## config.mk

```make
export PLATFORM = asap7
export DESIGN_NAME = sll32_seq
export DESIGN_NICKNAME = d
export VERILOG_FILES = /design/src/rtl/alu_shift_pkg.sv /design/src/rtl/shl_step.sv /design/src/rtl/sll32_seq.sv
export SDC_FILE = /design/constraint.sdc
export NUM_CORES = 1
export LEC_CHECK = 0
export BUFFER_PORTS_ARGS = -buffer_cell BUFx2_ASAP7_75t_R
export CORE_ASPECT_RATIO = 0.5
export CORE_MARGIN = 1
export CORE_UTILIZATION = 50
export CORNER = BC
export CTS_CLUSTER_DIAMETER = 5
export CTS_CLUSTER_SIZE = 12
export DETAILED_ROUTE_END_ITERATION = 8
export HOLD_SLACK_MARGIN = 12.0
export PLACE_DENSITY_LB_ADDON = 0.05
export SLEW_MARGIN = 20
export SYNTH_ARGS = -nofsm -noshare
export SYNTH_HDL_FRONTEND = slang
export SYNTH_SLANG_ARGS = --single-unit
```

## constraint.sdc

```tcl
# times in ps, capacitances in fF
create_clock -name clk -period 447 [get_ports clk]
set_input_delay 22.35 -clock clk [delete_from_list [all_inputs] [get_ports clk]]
set_output_delay 22.35 -clock clk [all_outputs]
set_load 1 [all_outputs]
```

## src/rtl/alu_shift_pkg.sv

```systemverilog
// Shared definitions for the sequential ALU shift units (left and right variants).
package alu_shift_pkg;

    // Shift amount width: a 32-bit datapath needs shift distances 0..31
    localparam int SHAMT_W = 5;

    // Bit positions of the shift amount in the instruction word (sll/srl)
    // and in the register operand (sllv/srlv)
    localparam int SHAMT_HI  = 10;
    localparam int SHAMT_LO  = 6;
    localparam int SHAMTV_HI = 4;
    localparam int SHAMTV_LO = 0;

    // Control states common to every sequential shifter
    typedef enum logic [1:0] {
        S_IDLE  = 2'd0,
        S_SHIFT = 2'd1,
        S_DONE  = 2'd2
    } shift_state_t;

endpackage

```

## src/rtl/shl_step.sv

```systemverilog
// One step of the sequential left shifter: a combinational shift by a small amount.
module shl_step
    import alu_shift_pkg::*;
#(
    parameter int WIDTH = 32
) (
    input  logic [WIDTH-1:0]   value,
    input  logic [SHAMT_W-1:0] amt,
    output logic [WIDTH-1:0]   result
);

    // Zero-filled logical left shift; bits leaving the MSB are dropped
    assign result = value << amt;

endmodule

```

## src/rtl/sll32_seq.sv

```systemverilog
// Multi-cycle logical left shifter (sll/sllv) with a start/busy/done handshake.
module sll32_seq
    import alu_shift_pkg::*;
#(
    parameter int WIDTH = 32,
    parameter int STEP  = 1
) (
    input  logic             clk,
    input  logic             rst,
    input  logic             start,
    input  logic             var_sel,
    input  logic [WIDTH-1:0] A,
    input  logic [WIDTH-1:0] B,
    output logic [WIDTH-1:0] res,
    output logic             busy,
    output logic             done
);

    // Reject unsupported configurations at elaboration time
    if (WIDTH != 32) begin : g_bad_width
        $error("sll32_seq: only WIDTH=32 is supported");
    end
    if (STEP != 1 && STEP != 2 && STEP != 4 && STEP != 8) begin : g_bad_step
        $error("sll32_seq: STEP must be 1, 2, 4 or 8");
    end

    localparam logic [SHAMT_W-1:0] STEP_AMT = SHAMT_W'(STEP);

    shift_state_t       state_q, state_d;
    logic [WIDTH-1:0]   acc_q, acc_d;
    logic [SHAMT_W-1:0] cnt_q, cnt_d;
    logic               busy_q, busy_d;
    logic               done_q, done_d;

    logic [SHAMT_W-1:0] step_amt;
    logic [SHAMT_W-1:0] shamt_sel;
    logic [WIDTH-1:0]   acc_shifted;

    // Only B[10:6] and B[4:0] carry a shift amount; the rest of B is ignored
    logic unused_b;
    assign unused_b = ^{B[WIDTH-1:SHAMT_HI+1], B[SHAMT_LO-1:SHAMTV_HI+1]};

    // Per-cycle shift distance: a full step, or whatever remains if less
    assign step_amt = (cnt_q < STEP_AMT) ? cnt_q : STEP_AMT;

    // Pick the shift amount field: immediate field for sll, register field for sllv
    assign shamt_sel = var_sel ? B[SHAMTV_HI:SHAMTV_LO] : B[SHAMT_HI:SHAMT_LO];

    shl_step #(
        .WIDTH (WIDTH)
    ) u_shl_step (
        .value  (acc_q),
        .amt    (step_amt),
        .result (acc_shifted)
    );

    // Next-state logic: capture on start in IDLE, shift down the count, pulse done once
    always_comb begin
        state_d = state_q;
        acc_d   = acc_q;
        cnt_d   = cnt_q;
        busy_d  = 1'b0;
        done_d  = 1'b0;
        case (state_q)
            S_IDLE: begin
                if (start) begin
                    acc_d  = A;
                    cnt_d  = shamt_sel;
                    busy_d = 1'b1;
                    if (shamt_sel == '0) begin
                        state_d = S_DONE;
                        done_d  = 1'b1;
                    end else begin
                        state_d = S_SHIFT;
                    end
                end
            end
            S_SHIFT: begin
                acc_d  = acc_shifted;
                cnt_d  = cnt_q - step_amt;
                busy_d = 1'b1;
                if (cnt_d == '0) begin
                    state_d = S_DONE;
                    done_d  = 1'b1;
                end
            end
            S_DONE: begin
                state_d = S_IDLE;
            end
            default: begin
                state_d = S_IDLE;
            end
        endcase
    end

    // State and registered outputs; reset aborts any shift in progress and clears the result
    always_ff @(posedge clk or posedge rst) begin
        if (rst) begin
            state_q <= S_IDLE;
            acc_q   <= '0;
            cnt_q   <= '0;
            busy_q  <= 1'b0;
            done_q  <= 1'b0;
        end else begin
            state_q <= state_d;
            acc_q   <= acc_d;
            cnt_q   <= cnt_d;
            busy_q  <= busy_d;
            done_q  <= done_d;
        end
    end

    assign res  = acc_q;
    assign busy = busy_q;
    assign done = done_q;

endmodule

```

# Yosys cells after proc, flatten, opt, wreduce, memory -nomap -nowiden
# Index checks and enable logic that the tools add are counted.
# word_totals
output_inout_bits	34
word_cells	33
in_bits	68
ff_bits	41
# classes
shifts	1
n_mux	16
n_reduce_logical	6
eq_ne	3
magnitude_cmp	1
add_sub_neg	1
# ops
cell	n
32-bit case mux with 2 select lines	1
32-bit two-way mux	1
32-bit by 5-bit left shift with 32-bit output	1
5-bit two-way mux	3
5-bit logical NOT	2
5-bit case mux with 2 select lines	1
2-bit two-way mux	3
5-bit by 1-bit < comparator with 1-bit output, second input constant	1
5-bit subtractor	1
1-bit two-way mux	4
2-bit != test, second input constant	2
1-bit case mux with 2 select lines	2
2-bit case mux with 2 select lines	1
2-bit AND reduction	2
2-bit by 1-bit == test with 1-bit output, second input constant	1
2-bit logical NOT	1
2-bit nonzero test	1

# Longest topological paths before layout
# Gate-level depths: netlist (run 1).
# depth
ltp_word	6
mapped_depth	6
mapped_depth_nobuf	4

# Modules after synthesis
# A second synthesis (run 1) with hierarchy kept.
# unflattened
hier_cells	550
hier_area_um2	64.137
# modules_own_cells
mod	n_inst	seq_area_each_um2	area_per_inst_um2	cells_each
sll32_seq	1	15.542	35.123	272
shl_step	1	0.000	29.014	278

# Worst setup path after synthesis (run 1)
# No wires, ideal clock.
# synth_timing
path_kind	reg-to-reg
from	register cnt_q[3]
to	register acc_q[10] (netlist: res[10])
setup_time_ps	14.8
n_path_buf	1
synth_period_minus_slack_ps	190.8
arrival_ps	175.9
t_required_ps	432.2
stages_incl_launch_ff	6
setup_slack_ps	256.2
path_cell_list	DFFASRHQNx1 -> AND4x2 -> NOR3x1 -> AOI211x1 -> BUFx3 -> AO221x2
# synth_via
elab_chain_len	4
# synth_rtl
element	line_no	source
start, declared	sll32_seq.sv:31	logic [SHAMT_W-1:0] cnt_q, cnt_d;
start signal, assigned	sll32_seq.sv:107	cnt_q <= cnt_d;
5-bit by 1-bit < comparator with 1-bit output	sll32_seq.sv:44	assign step_amt = (cnt_q < STEP_AMT) ? cnt_q : STEP_AMT;
5-bit two-way mux (*)	sll32_seq.sv:44	
32-bit by 5-bit left shift with 32-bit output (*)	shl_step.sv:13	assign result = value << amt;
32-bit case mux with 2 select lines (*)	sll32_seq.sv:64	case (state_q)
end signal, assigned	sll32_seq.sv:100	acc_q <= '0;
end signal, assigned	sll32_seq.sv:106	acc_q <= acc_d;
end, declared	sll32_seq.sv:30	logic [WIDTH-1:0] acc_q, acc_d;
# Mark *: on every way between the ends. The rest lies on a longest branch, timed or not.
# A chain may end at the register's enable or synchronous reset.

# Worst setup path in the final report (run 1)
# layout_timing
from	register cnt_q[3]
to	register acc_q[17] (netlist: res[17])
# The elaborated chain is that of the path after synthesis.

==> results.sh, run 1 <==
export IMPL_status="finished, final reports clean"
export IMPL_finClkSkew_ps=2.50
export IMPL_rr_worst_depth=4
export IMPL_clkTransAtPathRegs_ps=18
export IMPL_drv_cap=0
export IMPL_hpwl_um=471
export IMPL_cts_tree="built"
export IMPL_final_setup_tns_ps=0
export IMPL_clockBufferDepth=2
export IMPL_pre_cts_ws_ps=162
export IMPL_p_seq_share_pct=35.0
export IMPL_synth_cell_types=25
export IMPL_period_minus_slack_ps=287
export IMPL_drt_total_wl_um=721
export IMPL_fmax_mhz=3480
export IMPL_netlist_area_um2=31.3
export IMPL_multi_input_area_um2=12.9
export IMPL_viasPerCell=6.40
export IMPL_dieArea_um2=100
export IMPL_arrival_ps=317
export IMPL_cts_root_buf="BUFx4"
export IMPL_r2r_start="cnt_q[3]"
export IMPL_dr_first_iter_drc_count=119
export IMPL_end_kind="register"
export IMPL_p_leak_uw=0.0196
export IMPL_rsz0062_at_grt="no"
export IMPL_cellPowerDensity_mw_per_mm2=18200
export IMPL_syn_inst=208
export IMPL_ys_ff_latch=41
export IMPL_grt_pass1_wl_um=1180
export IMPL_grt_max_degree=42
export IMPL_final_common_cell="BUFx2"
export IMPL_clkLatencyLatePin_ps=43
export IMPL_grt_ovfl_total=0
export IMPL_r2r_slack_ps=160
export IMPL_timing_final_crit_share_pct=64.3
export IMPL_port_buffers=79
export IMPL_antenna_left=0
export IMPL_cp_start_kind="register"
export IMPL_post_drt_wl_per_cell_um=1.66
export IMPL_synth_compound_area_share_pct=24.4
export IMPL_die_w_um=13.2
export IMPL_drive_above_1_share_pct=52.4
export IMPL_antenna_cells=0
export IMPL_grt_use_total_pct=9.06
export IMPL_synth_seq_area_share_pct=49.7
export IMPL_hp_class="in -> async"
export IMPL_start_util_pct=52.1
export IMPL_synth_xor_area_share_pct=0
export IMPL_finalSetupViolCount=0
export IMPL_p_switching_uw=326
export IMPL_tightest_slew_ps=223
export IMPL_p_int_uw=502
export IMPL_area_delta_synth_final_pct=44.9
export IMPL_ios=102
export IMPL_required_ps=476
export IMPL_final_hold_viol_count=0
export IMPL_synthAdderAreaFrac_pct=0
export IMPL_ir_drop_v=0.00885
export IMPL_cts_buffers=5
export IMPL_rows=20
export IMPL_dr_pass1_iters=4
export IMPL_combPwrFrac_pct=54.5
export IMPL_r2r_end="res[17]"
export IMPL_gp_congestion=0.534
export IMPL_grt_pass1_vias=2661
export IMPL_slew_viol_final=0
export IMPL_cts_sinks=41
export IMPL_finalNetCount=462
export IMPL_yosys_area_share_simple_pct=16.8
export IMPL_ys_warn_count=1
export IMPL_regArea_um2=15.5
export IMPL_switching_share_pct=39.4
export IMPL_vias=2785
export IMPL_die_h_um=7.60
export IMPL_total_power_uw=828
export IMPL_crit_fanout=31
export IMPL_final_setup_worst_slack_ps=160
export IMPL_htree_levels=2
export IMPL_synth_comb_area_leader="compound AO/OA/AOI/OAI gates"
export IMPL_core_um2=60.1
export IMPL_fillCellCount=304
export IMPL_drcViolationCount=0
export IMPL_final_cell_mix="BUFx2 (149), INVx1 (41), DFFASRHQNx1 (41), TIEHIx1 (41), NOR2x1 (34)"
export IMPL_syn_avg_cell_area_um2=0.150
export IMPL_relSlewSlack_pct=30.3
export IMPL_clock_power_share_pct=10.5
export IMPL_crit_type="reg -> reg"
==> final cells by class <==
| cell class | count | area share (%) |
|---|---|---|
| clock inverters | 1 | 0.161 |
| flip-flops and latches | 41 | 34.3 |
| multi-input cells | 113 | 28.4 |
| inverters | 41 | 3.95 |
| repair buffers | 151 | 25.0 |
| tie cells | 41 | 3.95 |
| well taps | 40 | 2.57 |
| clock buffers | 7 | 1.67 |
==> critical path, stage by stage (launching register included) <==
cell,delay (ps)
DFFASRHQNx1,60
AND4x2,36
NOR3x1,24
AOI211x1,100
AO221x2,49
==> synthesized netlist by cell type (all sizes together) <==
library cell | instances | area (µm²)
NOR3 | 1 | 0.160
AOI211 | 2 | 0.350
AND5 | 1 | 0.117
OR3 | 2 | 0.190
AO32 | 1 | 0.117
AND4 | 1 | 0.117
AND3 | 4 | 0.350
OR4 | 2 | 0.204
AND2 | 9 | 0.787
OAI21 | 3 | 0.350
DFFASRHQN | 41 | 15.5
TIEHI | 1 | 0.0437
AO21 | 11 | 0.962
INV | 41 | 1.79
AOI21 | 1 | 0.117
NOR2 | 34 | 2.97
NAND2 | 2 | 0.175
OR2 | 2 | 0.175
AO221 | 34 | 5.42
BUF | 12 | 1.05
OA21 | 3 | 0.306
==> worst max path at each step <==
stage	to	start	slack, ps	cells after the start
after global routing	res[20]	cnt_q[3]	148	4
after CTS	res[19]	cnt_q[3]	160	4
after detailed placement	res[21]	cnt_q[3]	162	4
after floorplan	res[10]	cnt_q[3]	256	5
after global placement	res[17]	cnt_q[3]	166	4
final	res[17]	cnt_q[3]	160	4
==> state kept, by name, indices dropped and copies added, names as in the netlist <==
| register | cells |
|---|---|
| busy | 1 |
| done | 1 |
| res | 32 |
| state_q | 2 |
| cnt_q | 5 |
==> logic make-up after synthesis <==
family | count (synthesis)
AND/OR/NAND/NOR | 58
AO/OA/AOI/OAI | 55
buffers and inverters | 53
flip-flops | 41
other | 1
==> routing by layer <==
metal | vias to the layer above | routed length, µm | global-route usage, %
M7 | - | 0 | 0
M6 | 0 | 0 | 0
M5 | 0 | 38 | 3.30
M4 | 55 | 86 | 3.49
M3 | 238 | 355 | 19.2
M2 | 1449 | 240 | 18.5
M1 | 1043 | - | -
==> metrics by stage <==
stage | instances | util, % | hold WS [ps] | instance area [µm²]
floorplan | 248 | - | 29.4 | 33.1
global placement | 356 | 65.0 | 41.4 | 39.0
detailed placement | 356 | 65.0 | 41.3 | 39.0
CTS | 431 | 74.5 | 14.4 | 44.7
global route | 435 | 75.5 | 13.2 | 45.3
finish | 435 | 75.5 | 11.9 | 45.3
==> timing repair <==
item | CTS | global route
hold buffers | 67 | 2
hold endpoints to repair | 36 | 7
setup buffers | 0 | 0
gates resized for setup | 0 | 0
setup endpoints to repair | 0 | 0
==> power groups by stage <==
stage	sequential (µW)	clock, µW	combinational (µW)
floorplan	283	0	364
global placement	292	0	430
detailed placement	292	0	435
CTS	289	87.6	449
global route	294	90.6	471
finish	290	86.9	451
No activity file was read; power rests on OpenSTA's default activity.
==> run 2: changes to the inputs <==
--- a/config.mk
+++ b/config.mk
@@ -5,6 +5,7 @@
 export SDC_FILE = /design/constraint.sdc
 export NUM_CORES = 1
 export LEC_CHECK = 0
+export ABC_AREA = 1
 export BUFFER_PORTS_ARGS = -buffer_cell BUFx2_ASAP7_75t_R
 export CORE_ASPECT_RATIO = 0.5
 export CORE_MARGIN = 1
==> constraint.sdc (replaced) <==
# times in ps, capacitances in fF
create_clock -name clk -period 275 [get_ports clk]
set_input_delay 13.75 -clock clk [delete_from_list [all_inputs] [get_ports clk]]
set_output_delay 13.75 -clock clk [all_outputs]
set_load 1 [all_outputs]
==> results.sh, run 2 <==
export IMPL_synth_area_leader_cell="DFFASRHQNx1"
export IMPL_clockBufferDepth=2
export IMPL_clkTransAtPathRegs_ps=17
export IMPL_final_cell_mix="BUFx2 (154), INVx1 (53), NAND2x1 (44)"
export IMPL_post_drt_wl_per_cell_um=1.56
export IMPL_htree_levels=2
export IMPL_crit_fanout=21
export IMPL_port_buffers=79
export IMPL_ys_flop_type="DFFASRHQNx1"
export IMPL_antenna_cells=0
export IMPL_tightest_slew_ps=107
export IMPL_ios=102
export IMPL_dr_wl_m4_um=69
export IMPL_fillCellCount=415
export IMPL_syn_inst=290
export IMPL_period_minus_slack_ps=221
export IMPL_fmax_mhz=4530
export IMPL_hpwl_um=597
export IMPL_arrival_ps=250
export IMPL_crit_top_cell="NAND2x1"
export IMPL_ir_drop_v=0.0122
export IMPL_grt_pass1_vias=3223
export IMPL_wl_m3_um=402
export IMPL_min_delay_start="B[6]"
export IMPL_cellPowerDensity_mw_per_mm2=32500
export IMPL_r2r_start="state_q[0]"
export IMPL_relSlewSlack_pct=66.6
export IMPL_clkLatencyLatePin_ps=42
export IMPL_largest_register_ffs=32
export IMPL_cts_buffers=5
export IMPL_viasPerCell=6.10
export IMPL_rows=22
export IMPL_final_setup_tns_ps=0
export IMPL_cts_tree="built"
export IMPL_antenna_left=0
export IMPL_final_common_cell="BUFx2"
export IMPL_die_w_um=14.3
export IMPL_drv_cap=0
export IMPL_finalNetCount=550
export IMPL_vias=3215
export IMPL_critical_path_top_delay_family="simple AND/OR/NAND/NOR gates"
export IMPL_m2_length_um=307
export IMPL_crit_path_max_incr_delay_ps=51
export IMPL_finClkSkew_ps=2.39
export IMPL_dr_first_iter_drc_count=41
export IMPL_grt_max_degree=42
export IMPL_area_delta_synth_final_pct=38.3
export IMPL_dr_pass1_iters=3
export IMPL_required_ps=304
export IMPL_gp_congestion=0.539
export IMPL_timing_final_crit_share_pct=80.2
export IMPL_cp_slowest_cell="DFFASRHQNx1"
export IMPL_startpoint="state_q[0]"
export IMPL_end_kind="register"
export IMPL_grt_pass1_wl_um=1410
export IMPL_crit_type="reg -> reg"
export IMPL_final_util_pct=71.8
export IMPL_cts_sinks=41
export IMPL_crit_buf_inv=2
export IMPL_dp_cells=445
export IMPL_synth_cell_types=18
export IMPL_slew_viol_final=0
export IMPL_synthTopCellsByCount="INVx1 (53), NAND2x1 (44), DFFASRHQNx1 (41), OAI21x1 (40), AOI21x1 (35)"
export IMPL_ys_warn_count=1
export IMPL_dieArea_um2=117
export IMPL_async_reset_ff_share_pct=100
export IMPL_cp_start_kind="register"
export IMPL_netlist_area_um2=37.8
export IMPL_drive_above_1_share_pct=38.9
export IMPL_hp_class="in -> reg"
export IMPL_cts_root_buf="BUFx4"
export IMPL_core_um2=72.8
export IMPL_syn_avg_cell_area_um2=0.130
export IMPL_grt_use_total_pct=9.16
export IMPL_p_leak_uw=0.0252
export IMPL_synth_seq_area_share_pct=41.1
export IMPL_synth_most_common_cell="INVx1"
export IMPL_yosysTopAreaCellShare_pct=41.1
export IMPL_fin_cells=527
export IMPL_cts_setup_buffers=0
export IMPL_drt_total_wl_um=824
export IMPL_die_h_um=8.15
export IMPL_grt_ovfl_total=0
export IMPL_finalSetupViolCount=0
export IMPL_ys_ff_latch=41
export IMPL_path_cells="BUFx3, NAND3x1, INVx1, NOR2x1, NAND2x1, NAND2x1"
export IMPL_cts_repair_resized=0
export IMPL_rsz0062_at_grt="no"
export IMPL_status="finished, final reports clean"
export IMPL_start_util_pct=52.0
export IMPL_drcViolationCount=0
export IMPL_synth_area_top_cells="DFFASRHQNx1 (41%), OAI21x1 (12%), AOI21x1 (11%)"
export IMPL_final_hold_viol_count=0
-- run 2: cell types whose count changed after synthesis, sizes merged, moves of 3 or more --
cell | previous run | this run
AND2 | 9 | 15
AND4 | 1 | 20
BUF | 12 | 17
NAND2 | 2 | 44
AO21 | 11 | 3
INV | 41 | 53
AND3 | 4 | 1
OAI21 | 3 | 40
NOR2 | 34 | 12
AOI21 | 1 | 35
AO221 | 34 | 0
NAND3 | 0 | 5
-- run 2: worst paths after layout --
check | endpoint | slack (ps) | depth (start not counted)
min in group asynchronous | res[6] | 19 | 5
max in group asynchronous | cnt_q[4] | 224 | 5
setup reg to reg | res[22] | 54 | 6
setup / recovery | res[22] | 54 | 6
hold reg to reg | res[2] | 38 | 1
hold / removal | cnt_q[0] | 11 | 6
-- run 2: final cells by class --
class / count / area (µm²) / area share, %
repair buffers: 162 / 11.9 / 22.8
multi-input cells: 178 / 18.6 / 35.6
clock inverters: 1 / 0.0729 / 0.139
clock buffers: 7 / 0.758 / 1.45
tie cells: 41 / 1.79 / 3.43
inverters: 53 / 2.32 / 4.43
flip-flops and latches: 41 / 15.5 / 29.7
well taps: 44 / 1.28 / 2.45
-- run 2: timing repair --
item / 4_1_cts / 5_1_grt
hold buffers: 74 / 0
hold endpoints to repair: 78 / 0
setup endpoints to repair: 0 / 0
-- run 2: power by group --
part           switching [µW]  leakage [µW]  total (µW)  internal [µW]
Combinational             671        0.0199        1070            401
Clock                    73.0      0.000625         139           66.4
Sequential               92.6       0.00468         487            395
Total                     837        0.0252        1700            863
-- run 2: kinds of logic after synthesis --
logic type	synth area share [%]
buffers and inverters	9.63
and+or+nand+nor	24.3
AOI/OAI and AO/OA	24.9
other	0.116
DFF	41.1
-- run 2: per-stage QoR --
stage	setup slack [ps]	area, µm²	hold WS, ps	power [µW]
floorplan	81.8	39.6	25.1	1350
global placement	58.4	46.1	37.3	1530
detailed placement	57.7	46.1	37.8	1550
CTS	54.9	52.3	12.0	1710
global route	47.2	52.3	12.9	1770
finish	54.3	52.3	11.4	1700
-- run 2: layer usage --
metal  share of wire, %  track usage (%)  vias to the layer above
M1                    -                -                     1270
M2                   37             19.2                     1714
M3                   49             18.9                      182
M4                  8.4             3.20                       49
M5                  5.5             3.44                        0
M6                    0                0                        0
M7                    0                0                        -
-- run 2: worst reg2reg max path, stage by stage (launching register included) --
cell and delay (ps):
DFFASRHQNx1 51, BUFx3 32, NAND3x1 22, INVx1 26, NOR2x1 49, NAND2x1 15
NAND2x1 13
==> run 3: changes to the inputs <==
--- a/config.mk
+++ b/config.mk
@@ -5,11 +5,11 @@
 export SDC_FILE = /design/constraint.sdc
 export NUM_CORES = 1
 export LEC_CHECK = 0
-export ABC_AREA = 1
+export ABC_AREA = 0
 export BUFFER_PORTS_ARGS = -buffer_cell BUFx2_ASAP7_75t_R
 export CORE_ASPECT_RATIO = 0.5
 export CORE_MARGIN = 1
-export CORE_UTILIZATION = 50
+export CORE_UTILIZATION = 45
 export CORNER = BC
 export CTS_CLUSTER_DIAMETER = 5
 export CTS_CLUSTER_SIZE = 12
==> constraint.sdc (replaced) <==
# times in ps, capacitances in fF
create_clock -name clk -period 190 [get_ports clk]
set_input_delay 9.5 -clock clk [delete_from_list [all_inputs] [get_ports clk]]
set_output_delay 9.5 -clock clk [all_outputs]
set_load 1 [all_outputs]
==> results.sh, run 3 (synthesis gave the netlist of run 1 again) <==
export IMPL_status="finished, final reports clean"
export IMPL_crit_fanout=31
export IMPL_hold_slack_ps=13.5
export IMPL_grt_pass1_vias=2778
export IMPL_port_buffers=79
export IMPL_final_common_cell="BUFx2"
export IMPL_min_delay_start="B[1]"
export IMPL_drv_cap=0
export IMPL_rows=21
export IMPL_final_util_pct=74.3
export IMPL_vias=2968
export IMPL_rsz0062_at_grt="no"
export IMPL_cts_buffers=5
export IMPL_viasPerCell=6.08
export IMPL_dr_pass1_iters=4
export IMPL_cp_start_kind="register"
export IMPL_timing_final_crit_share_pct=97.5
export IMPL_ios=102
export IMPL_cts_root_buf="BUFx4"
export IMPL_slew_viol_final=0
export IMPL_fillCellCount=330
export IMPL_use_m3_pct=17.7
export IMPL_cts_sinks=41
export IMPL_clockBufferDepth=2
export IMPL_drcViolationCount=0
export IMPL_grt_max_degree=42
export IMPL_antenna_left=0
export IMPL_post_drt_wl_per_cell_um=1.56
export IMPL_period_minus_slack_ps=185
export IMPL_regArea_um2=15.5
export IMPL_core_um2=66.4
export IMPL_die_h_um=7.90
export IMPL_r2r_start="state_q[1]"
export IMPL_clkTransAtPathRegs_ps=17
export IMPL_gp_congestion=0.513
export IMPL_startpoint="state_q[1]"
export IMPL_start_util_pct=47.1
export IMPL_grt_pass1_wl_um=1210
export IMPL_crit_buf_inv=2
export IMPL_critical_path_top_delay_family="flip-flops"
export IMPL_required_ps=218
export IMPL_end_kind="register"
export IMPL_ir_drop_v=0.0132
export IMPL_drive_above_1_share_pct=58.1
export IMPL_dr_first_iter_drc_count=94
export IMPL_hpwl_um=497
export IMPL_dieArea_um2=109
export IMPL_area_delta_synth_final_pct=57.6
export IMPL_cts_tree="built"
export IMPL_path_cells="INVx1, NOR3x2, AOI211x1, BUFx6f, AO221x2"
export IMPL_antenna_cells=0
export IMPL_finalNetCount=515
export IMPL_cellPowerDensity_mw_per_mm2=41700
export IMPL_cts_setup_buffers=0
export IMPL_final_hold_viol_count=0
export IMPL_die_w_um=13.8
export IMPL_finClkSkew_ps=1.88
export IMPL_m2_usage_pct=17.7
export IMPL_final_cell_mix="BUFx2 (191), INVx1 (41), DFFASRHQNx1 (41), TIEHIx1 (41), NOR2x1 (34)"
export IMPL_finalSetupViolCount=0
export IMPL_fmax_mhz=5400
export IMPL_final_setup_worst_slack_ps=4.73
export IMPL_busiest_layer="M2"
export IMPL_arrival_ps=214
export IMPL_dp_cells=370
export IMPL_crit_type="reg -> reg"
export IMPL_relSlewSlack_pct=69.4
export IMPL_p_leak_uw=0.0221
export IMPL_final_setup_tns_ps=0
export IMPL_clkLatencyLatePin_ps=42
export IMPL_cts_repair_resized=0
export IMPL_m4_usage_pct=4.03
export IMPL_pre_cts_ws_ps=11.0
export IMPL_htree_levels=2
export IMPL_tightest_slew_ps=98.0
export IMPL_largest_register_ffs=32
export IMPL_grt_use_total_pct=8.59
export IMPL_grt_ovfl_total=0
export IMPL_crit_path_max_incr_delay_ps=57
export IMPL_hp_class="in -> reg"
export IMPL_cp_slowest_cell="DFFASRHQNx1"
export IMPL_drt_total_wl_um=761
export IMPL_multi_input_area_um2=13.0
export IMPL_fin_cells=488
[run 3: changes by cell type in the layout (fill, tap and decap cells not counted), moves of 8 or more]
cell | previous run | this run
AO21x1 | 3 | 11
BUFx2 | 154 | 191
AND4x1 | 20 | 0
INVx1 | 53 | 41
AOI21x1 | 35 | 1
AO221x2 | 0 | 32
OAI21x1 | 40 | 3
NOR2x1 | 11 | 34
NAND2x1 | 44 | 2
[run 3: metal layers]
metal	vias up	wire length, µm
M5	0	35
M4	48	85
M2	1564	276
M6	0	0
M1	1146	-
M7	-	0
M3	210	364
[run 3: timing repair]
action,4_1_cts,5_1_grt
endpoints found under the hold margin,81,11
endpoints found under the setup margin,0,0
hold buffers,101,11
[run 3: through the flow]
stage | cell area, µm² | power (µW)
2_1_floorplan | 33.2 | 1530
3_3_place_gp | 40.4 | 1790
3_5_place_dp | 40.4 | 1810
4_1_cts | 48.5 | 2060
5_1_grt | 49.3 | 2120
6_report | 49.3 | 2060
[run 3: worst paths after layout]
path | depth (start not counted) | slack, ps | to
max | 5 | 5 | res[17]
min | 5 | 13 | state_q[1]
max reg2reg | 5 | 5 | res[17]
min reg2reg | 2 | 53 | res[31]
max in group asynchronous | 5 | 146 | res[1]
min in group asynchronous | 5 | 18 | res[20]
[run 3: power breakdown]
group	leakage (µW)	internal, µW	switching (µW)
sequential	0.00463	543	111
clock	0.000609	98.7	101
combinational	0.0169	624	580
[run 3: final cells by class]
| type | instances | area share (%) |
|---|---|---|
| tie | 41 | 3.63 |
| multi-input combinational | 113 | 26.4 |
| inverter | 41 | 3.63 |
| tap | 42 | 2.48 |
| sequential | 41 | 31.5 |
| timing repair buffer | 204 | 30.9 |
| clock buffer | 6 | 1.51 |
[run 3: worst reg2reg max path, delay by kind of cell, from the launching register on]
kind | cells | stage delay [ps]
buf+inv | 2 | 53
simple gates | 1 | 15
flops | 1 | 57
compound gates | 2 | 48
